**config.mk**
```make
export PLATFORM = ihp-sg13g2
export DESIGN_NAME = twos_comp_seq
export DESIGN_NICKNAME = d
export VERILOG_FILES = /design/src/rtl/twos_comp_seq.sv
export SDC_FILE = /design/constraint.sdc
export NUM_CORES = 1
export LEC_CHECK = 0
export BUFFER_PORTS_ARGS = -buffer_cell sg13g2_buf_2
export CORE_MARGIN = 22
export CORE_UTILIZATION = 40
export DETAILED_ROUTE_END_ITERATION = 12
export PLACE_DENSITY = 0.59
export SYNTH_ARGS = -nofsm -noshare
export SYNTH_HDL_FRONTEND = slang
export SYNTH_SLANG_ARGS = --single-unit
```
**constraint.sdc**
```tcl
create_clock -name t_clk -period 2.3 [get_ports t_clk]
set_input_delay 0.46 -clock t_clk [delete_from_list [all_inputs] [get_ports t_clk]]
set_output_delay 0.46 -clock t_clk [all_outputs]
set_load 0.03 [all_outputs]
```
**src/rtl/twos_comp_seq.sv**
```systemverilog
// twos_comp_seq: word-level sequencer around the bit-serial two's-complement
// unit "invert". It accepts a WIDTH-bit operand, clears the serial unit for
// one cycle, streams the operand LSB-first through it, reassembles the serial
// result and holds it with zero/overflow flags until the consumer takes it.
//
// Ports
//   t_clk      system clock, rising edge
//   r          synchronous active-high reset (also clears the serial unit)
//   in_data    operand word          in_valid / in_ready   input handshake
//   ser_i      bit to invert.i       ser_r                 clear to invert.r
//   ser_y      bit from invert.y (combinational from ser_i)
//   out_data   -in_data mod 2^WIDTH  out_zero / out_ovf    status flags
//   out_valid / out_ready            output handshake
module twos_comp_seq #(
    parameter int WIDTH = 8
) (
    input  logic             t_clk,
    input  logic             r,
    input  logic [WIDTH-1:0] in_data,
    input  logic             in_valid,
    output logic             in_ready,
    output logic             ser_i,
    output logic             ser_r,
    input  logic             ser_y,
    output logic [WIDTH-1:0] out_data,
    output logic             out_zero,
    output logic             out_ovf,
    output logic             out_valid,
    input  logic             out_ready
);

    localparam int CW = $clog2(WIDTH);
    localparam logic [CW-1:0]    LAST    = CW'(WIDTH - 1);
    localparam logic [WIDTH-1:0] MOSTNEG = {1'b1, {(WIDTH-1){1'b0}}};

    typedef enum logic [1:0] {
        IDLE  = 2'd0,
        CLEAR = 2'd1,
        SHIFT = 2'd2,
        DONE  = 2'd3
    } state_t;

    state_t           state_q;
    logic [CW-1:0]    cnt_q;
    logic [WIDTH-1:0] in_q;
    logic [WIDTH-1:0] out_q;
    logic             zero_q;
    logic             ovf_q;

    always_ff @(posedge t_clk) begin
        if (r) begin
            state_q <= IDLE;
            cnt_q   <= '0;
            in_q    <= '0;
            out_q   <= '0;
            zero_q  <= 1'b0;
            ovf_q   <= 1'b0;
        end else begin
            case (state_q)
                IDLE: begin
                    if (in_valid) begin
                        in_q    <= in_data;
                        cnt_q   <= '0;
                        // Flags come straight from the operand; the serial
                        // result is not needed to decide them.
                        zero_q  <= (in_data == '0);
                        ovf_q   <= (in_data == MOSTNEG);
                        state_q <= CLEAR;
                    end
                end
                CLEAR: state_q <= SHIFT;
                SHIFT: begin
                    // Right shift with the new bit entering at the MSB, so the
                    // first (LSB) result bit ends up at out_q[0].
                    out_q <= {ser_y, out_q[WIDTH-1:1]};
                    if (cnt_q == LAST) begin
                        cnt_q   <= '0;
                        state_q <= DONE;
                    end else begin
                        cnt_q <= cnt_q + 1'b1;
                    end
                end
                DONE: begin
                    if (out_ready) state_q <= IDLE;
                end
                default: state_q <= IDLE;
            endcase
        end
    end

    // The serial unit is cleared by a system reset as well as by CLEAR, so an
    // aborted word cannot leave its "seen a 1" flag set.
    assign ser_r     = r | (state_q == CLEAR);
    assign ser_i     = (state_q == SHIFT) & in_q[cnt_q];
    assign in_ready  = (state_q == IDLE);
    assign out_valid = (state_q == DONE);
    assign out_data  = out_q;
    assign out_zero  = zero_q;
    assign out_ovf   = ovf_q;

endmodule

```
==> run metrics, run 1 <==
Unique masters post-synth=25; Total Neg Setup Slack=0 ps; # Max-Cap Violations=0; IO Pins=27; main area contributors after synthesis=dfrbpq_1, nand2_1, a21oi_1, nand2b_1, o21ai_1; WL Metal3=1440 µm; Worst setup EP type=output port; leading area contributor after synthesis=dfrbpq_1; Die Width=117 µm; Worst-Margin Slew=319 ps; critical path, cell by cell=buf_1 > o21ai_1 > mux4_1 > nor2_1 > buf_2; part of the cycle the worst path needs=65.1%; all-layer global routing usage=3.92%; IO buf count=26; Slew Viols, Final=0; Largest stage delay, worst path=240 ps; clk_skew=2.79 ps; hold buffers post-CTS=0; fmax=668 MHz; DIE AREA=13600 µm²; CTS clk-pin slew, worst paths=40 ps; crit-path leading delay family=buffers and inverters; Synth-to-Final Area Change=19.2%; initial antenna violation count=0; cts repair resizes=0; count leader, synth=nand2_1; FP Rows=19; DPL Wire Length=2820 µm; Hold Slack=298 ps; CP max FO=7; share of the core filled with cells=48.6%; Setup WS pre-CTS=1010 ps; commonest cells in the netlist=nand2_1, dfrbpq_1, a21oi_1, nand2b_1, o21ai_1; Mapped Avg Cell Area=16.6 µm²; maximum vdd drop=0.00237 V; Power Density=313 nW/µm²; worst path arrival time=1040 ps; Max Buffers Root-to-Sink=2; WL final=3510 µm; GR Overflow Total=0; first-pass GRT wire length=5980 µm; Switching Fraction=16.2%; Final #Nets=197; top routing layer in use=Metal4; wl on Metal2=2050 µm; RSZ-0062 raised after global routing=false; share of Yosys cell area claimed by the top area cell type=53.1%; static leakage=174 nW; Initial DRC Count=55; Clock Tree Root=buf_4; CP Launch Type=flip-flop; CTS Sinks=23; CTS H-tree depth=2; pins over their fanout limit=0; via count=914; CTS buffer count=5; n_taps=0; Period minus WS final=1500 ps; diode count=0; Post-Synthesis Cell Area=2120 µm²; CP Buf/Inv Count=2; Routed wire per std cell=19.2 µm; WP data required=1840 ps; Worst Setup Slack, final=802 ps; sequential power share=71.0%; Comb pwr share=8.3%; largest net degree at the start of global routing=9; P_sw=0.128 mW; Synth warnings=1; Worst path slowest cell=dfrbpq_1; Clk Latency, worst-skew pair=190 ps; Pwr Total=0.792 mW; status=finished, final reports clean; endpoints failing hold=0; Yosys reg bits=23; placeable core region=5210 µm²; DRT antenna net count=0; Initial Util=40.7%; Max-slew headroom=87.3%; Primary FF master, synth=dfrbpq_1; Metal4 wire length=22 µm; share of layout cells above drive strength 1=19.1%; CTS tree=done; die height=117 µm; Internal=0.664 mW; setup violators final=0; vias in the first global route=991; post-CTS setup repair buffer count=0; register area share after synthesis=53.1%; Post-Syn Instances=128; worst hold-check path type=flip-flop to flip-flop; DRT Pass-1 Iters=4; Setup CP Type=flip-flop to output port; DRC viols=0; part of the power in the clock network=20.7%; Via density=4.99; RePlAce Congestion=0.511
[worst reg2reg max path: stages (launching register included)]
cell and delay (ps):
dfrbpq_1 180, buf_1 140, nor2_2 130, and2_2 150
buf_1 170, nand3_1 110, a21oi_1 80
[cells by family after synthesis]
group,after synthesis,share of synthesized area (%)
other,1,0.342
muxes,2,2.65
AOI/OAI and AO/OA,30,13.0
DFF,23,53.1
and+or+nand+nor,62,24.2
buffers and inverters,10,6.67
[metal layers]
metal | vias up | GRT usage [%]
Metal1 | 531 | -
Metal2 | 381 | 10.7
Metal3 | 2 | 5.63
Metal4 | 0 | 0
Metal5 | - | 0
[stage by stage]
step | cells | area (µm²)
2_1_floorplan | 150 | 2280
3_3_place_gp | 177 | 2450
3_5_place_dp | 177 | 2450
4_1_cts | 183 | 2530
5_1_grt | 183 | 2530
6_report | 183 | 2530
[power by group through the flow]
stage,Combinational [mW],Clock [mW],Sequential [mW]
5_1_grt,0.0748,0.187,0.563
3_5_place_dp,0.0666,0,0.569
3_3_place_gp,0.0653,0,0.569
6_report,0.0660,0.164,0.562
2_1_floorplan,0.0530,0,0.569
4_1_cts,0.0668,0.172,0.562
[layout by cell type, fill, tap and decap left out]
| master | count |
|---|---|
| nand2_1 | 35 |
| buf_2 | 26 |
| dfrbpq_1 | 23 |
| tiehi | 23 |
| a21oi_1 | 20 |
| buf_1 | 9 |
| nand2b_1 | 8 |
| o21ai_1 | 8 |
| nor2_1 | 7 |
| buf_4 | 5 |
| inv_1 | 3 |
| and2_1 | 2 |
| a22oi_1 | 2 |
| nand3_1 | 2 |
| mux4_1 | 1 |
| nor2_2 | 1 |
| mux2_1 | 1 |
| and2_2 | 1 |
| nand2_2 | 1 |
| nor2b_1 | 1 |
| or4_1 | 1 |
| nor4_2 | 1 |
| nand3b_1 | 1 |
| nor3_1 | 1 |
[final cells by class]
| type | count | area (µm²) |
|---|---|---|
| inverter | 2 | 10.9 |
| tie | 23 | 167 |
| clock buffer | 5 | 72.6 |
| timing repair buffer | 35 | 301 |
| clock inverter | 1 | 5.44 |
| sequential | 23 | 1130 |
| fill | 322 | 2680 |
| multi-input combinational | 94 | 846 |
[state kept, by name, summed over array words and instances (netlist names)]
signal	flops
out_zero	1
in_q	8
cnt_q	3
out_data	8
state_q	2
out_ovf	1
[worst paths after layout]
kind                  end  cells past startpoint  slack, ps       start
hold / removal    in_q[6]                      2        300     in_q[6]
hold reg to reg   in_q[6]                      2        300     in_q[6]
setup reg to reg  out_ovf                      6       1220  state_q[1]
setup / recovery    ser_i                      5        800    cnt_q[2]
Power figures use the tool's default switching activity.
==> inputs of run 2 (changes only) <==
clock period = 1.4 ns   (was 2.3 ns; I/O delays follow)
==> run metrics, run 2 (synthesized netlist as in run 1, its figures left out) <==
Initial Util=40.7%; RePlAce Congestion=0.514; part of the power in the clock network=20.9%; FF-to-FF path depth=4; largest net degree at the start of global routing=9; vias in the first global route=928; CTS buffer count=5; placeable core region=5210 µm²; Switching Fraction=16.4%; DRT Pass-1 Iters=4; Worst R2R End=out_data[7]; CP Buf/Inv Count=2; Slew Viols, Final=0; share of the core filled with cells=48.6%; Setup WS pre-CTS=278 ps; fmax=772 MHz; GR Overflow Total=0; endpoints failing hold=0; FP Rows=19; DPL Wire Length=2920 µm; pins over their fanout limit=0; Total Neg Setup Slack=0 ps; part of the cycle the worst path needs=92.6%; CP max FO=7; Via density=5.03; top routing layer in use=Metal3; Max-slew headroom=87.1%; Die Width=117 µm; Worst-Margin Slew=325 ps; Routed wire per std cell=19.4 µm; most common cell after layout, fill and taps aside=nand2_1; static leakage=174 nW; WP data required=1120 ps; Period minus WS final=1300 ps; P_sw=0.214 mW; CTS Sinks=23; most frequent CP cell=buf_2; most frequent cells in the layout=nand2_1, buf_2, dfrbpq_1, tiehi, a21oi_1; WL final=3540 µm; Worst Hold Depth=2; Finished Layout Cells=183; Internal=1.09 mW; IO Pins=27; clk_skew=1.60 ps; Metal4 wire length=0 µm; wl on Metal2=2140 µm; first-pass GRT wire length=5670 µm; CP Launch Type=flip-flop; RSZ-0062 raised after global routing=false; Max Buffers Root-to-Sink=2; n_taps=0; CTS H-tree depth=2; Initial DRC Count=71; CTS clk-pin slew, worst paths=40 ps; DRT antenna net count=0; Largest stage delay, worst path=240 ps; crit-path leading delay family=buffers and inverters; DRC viols=0; Final #Nets=197; sequential power share=71.0%; Hold Crit Start=r; CTS tree=done; Comb pwr share=8.1%; all-layer global routing usage=3.76%; diode count=0; share of layout cells above drive strength 1=19.7%; via count=920; Power Density=516 nW/µm²; critical path, cell by cell=buf_2 > o21ai_1 > mux4_1 > nor2_1 > buf_2; initial antenna violation count=0; placed cells=177; worst path arrival time=1020 ps; status=finished, final reports clean; maximum vdd drop=0.00574 V; # Max-Cap Violations=0; IO buf count=26; worst hold-check path type=primary input to flip-flop; Worst Setup Slack, final=104 ps; Worst path slowest cell=dfrbpq_1; DIE AREA=13600 µm²; Clk Latency, worst-skew pair=190 ps; Synth-to-Final Area Change=19.3%; post-CTS setup repair buffer count=0; WL Metal3=1400 µm; Setup CP Type=flip-flop to output port; r2r setup slk=390 ps; setup violators final=0; Clock Tree Root=buf_4; Hold Path Sink=out_zero; Reg-to-Reg Start=state_q[1]; hold buffers post-CTS=0; die height=117 µm; Worst setup EP type=output port
run 2: cell count changes in the layout (fill, tap and decap cells not counted):
cell | previous run | this run
buf_2 | 26 | 27
buf_1 | 9 | 8
run 2: what timing repair did:
| item | in CTS | in global routing |
|---|---|---|
| gates resized for setup | 0 | 1 |
| endpoints found under the hold margin | 0 | 0 |
| endpoints found under the setup margin | 0 | 1 |
run 2: power groups by stage:
stage | sequential (mW) | combinational (mW) | clock [mW]
3_3_place_gp | 0.938 | 0.104 | 0
4_1_cts | 0.927 | 0.106 | 0.284
6_report | 0.927 | 0.106 | 0.273
5_1_grt | 0.928 | 0.119 | 0.305
3_5_place_dp | 0.939 | 0.106 | 0
2_1_floorplan | 0.935 | 0.0870 | 0
run 2: per-layer routing:
layer | vias up | GRT usage, %
Metal5 | - | 0
Metal4 | 0 | 0
Metal3 | 0 | 5.27
Metal2 | 388 | 10.5
Metal1 | 532 | -
run 2: area by class of cell:
cell class                      count  area (µm²)
Fill cell                         324        2670
Sequential cell                    23        1130
Multi-Input combinational cell     94         846
Timing Repair Buffer               35         303
Tie cell                           23         167
Clock buffer                        5        72.6
Inverter                            2        10.9
Clock inverter                      1        5.44
run 2: worst max path at each step:
stage                   from  endpoint  slack, ps  depth (start not counted)
finish              cnt_q[2]     ser_i        100                          5
global route        cnt_q[2]     ser_i         30                          5
CTS                 cnt_q[2]     ser_i         60                          5
detailed placement  cnt_q[2]     ser_i        280                          5
global placement    cnt_q[2]     ser_i        310                          5
floorplan           cnt_q[2]     ser_i        360                          4
run 2: metrics by stage:
| stage | power (mW) | hold WS [ps] | cell area, µm² |
|---|---|---|---|
| 3_5_place_dp | 1.04 | 286 | 2450 |
| 6_report | 1.31 | 245 | 2530 |
| 2_1_floorplan | 1.02 | 275 | 2280 |
| 4_1_cts | 1.32 | 242 | 2530 |
| 3_3_place_gp | 1.04 | 281 | 2450 |
| 5_1_grt | 1.35 | 242 | 2530 |
==> inputs of run 3 (changes only) <==
clock period = 1.6 ns   (was 1.4 ns; I/O delays follow)
==> run metrics, run 3 (synthesized netlist as in run 1, its figures left out) <==
Initial Util=40.7%; worst path arrival time=1040 ps; CP max FO=8; fmax=736 MHz; Setup CP Type=flip-flop to output port; Worst-Margin Slew=323 ps; initial antenna violation count=0; setup violators final=0; r2r setup slk=520 ps; Reg-to-Reg Start=state_q[1]; CP Launch Type=flip-flop; hold buffers post-CTS=0; IO buf count=26; Total Neg Setup Slack=0 ps; FP Rows=19; Worst path slowest cell=dfrbpq_1; via count=940; first-pass GRT wire length=5830 µm; clk_skew=3.32 ps; static leakage=172 nW; worst hold-check path type=primary input to flip-flop; DRC viols=0; post-CTS setup repair buffer count=0; vias in the first global route=977; Metal2 Usage GRT=10.4%; Slew Viols, Final=0; most common cell after layout, fill and taps aside=nand2_1; Die Width=117 µm; Period minus WS final=1360 ps; status=finished, final reports clean; CTS clk-pin slew, worst paths=40 ps; pins over their fanout limit=0; CTS buffer count=5; most frequent cells in the layout=nand2_1, buf_2, dfrbpq_1, tiehi, a21oi_1; IO Pins=27; gr busiest metal=Metal2; n_taps=0; placeable core region=5210 µm²; maximum vdd drop=0.00331 V; Largest stage delay, worst path=220 ps; Final #Nets=197; Clock Tree Root=buf_4; DRT Pass-1 Iters=4; part of the cycle the worst path needs=84.9%; share of layout cells above drive strength 1=19.1%; wl on Metal2=1990 µm; Power Density=453 nW/µm²; CTS tree=done; Routed wire per std cell=19.5 µm; Worst Setup Slack, final=242 ps; CTS Sinks=23; Initial DRC Count=32; cts repair resizes=0; Hold Crit Start=r; FF-to-FF path depth=6; GR Overflow Total=0; RePlAce Congestion=0.513; all-layer global routing usage=3.87%; Metal3 Use GR=5.65%; Metal4 Track Usage GR=0%; Metal4 wire length=31 µm; RSZ-0062 raised after global routing=false; endpoints failing hold=0; DRT antenna net count=0; CTS H-tree depth=2; Max-slew headroom=87.1%; Clk Latency, worst-skew pair=190 ps; DIE AREA=13600 µm²; Synth-to-Final Area Change=19.2%; diode count=0; largest net degree at the start of global routing=9; Worst setup EP type=output port; WL final=3580 µm; Via density=5.14; Worst Hold Depth=2; die height=117 µm; WP data required=1280 ps; Setup WS pre-CTS=457 ps; Hold Path Sink=out_ovf; critical path, cell by cell=buf_1 > nand2b_1 > o21ai_1 > mux4_1 > nor2_1 > buf_2; Worst R2R End=out_ovf; # Max-Cap Violations=0; WL Metal3=1550 µm; DPL Wire Length=2890 µm; Max Buffers Root-to-Sink=2
## run 3: cell count changes in the layout (fill, tap and decap cells not counted)
cell,before,now
buf_1,8,9
buf_2,27,26
## run 3: routing by layer
metal   up-vias  share of wire [%]
Metal3        8                 43
Metal5        -                  0
Metal1      533                  -
Metal2      399                 56
Metal4        0               0.87
## run 3: worst max-delay path by stage
stage / to / cells past startpoint / start
after CTS: ser_i / 5 / cnt_q[2]
after detailed placement: ser_i / 6 / cnt_q[2]
after global routing: ser_i / 6 / cnt_q[2]
after global placement: ser_i / 5 / cnt_q[2]
after floorplan: ser_i / 4 / cnt_q[2]
final: ser_i / 6 / cnt_q[2]
## run 3: final cells by class
cell class	count	area, µm²
Inverter	2	10.9
Sequential cell	23	1130
Multi-Input combinational cell	94	846
Tie cell	23	167
Fill cell	330	2680
Timing Repair Buffer	35	301
Clock buffer	5	72.6
Clock inverter	1	5.44
## run 3: stage by stage
stage / power (mW) / utilization [%] / hold WS [ps] / instances / area [µm²]
6_report: 1.15 / 48.6 / 274 / 183 / 2530
5_1_grt: 1.19 / 48.6 / 273 / 183 / 2530
4_1_cts: 1.16 / 48.6 / 272 / 183 / 2530
3_5_place_dp: 0.914 / 47.1 / 289 / 177 / 2450
3_3_place_gp: 0.912 / 47.1 / 281 / 177 / 2450
2_1_floorplan: 0.894 / - / 275 / 150 / 2280
## run 3: worst max-delay path: cells and delay by family, from the launching register on
family	cells	cell delay [ps]
buffers and inverters	2	280
DFF	1	220
muxes	1	180
and+or+nand+nor	2	120
AOI/OAI and AO/OA	1	50
## run 3: report_power, final
group          internal, mW  total (mW)  switching (mW)
Sequential            0.800       0.811          0.0103
Combinational        0.0371      0.0934          0.0563
Clock                 0.117       0.242           0.125
Total                 0.955        1.15           0.192
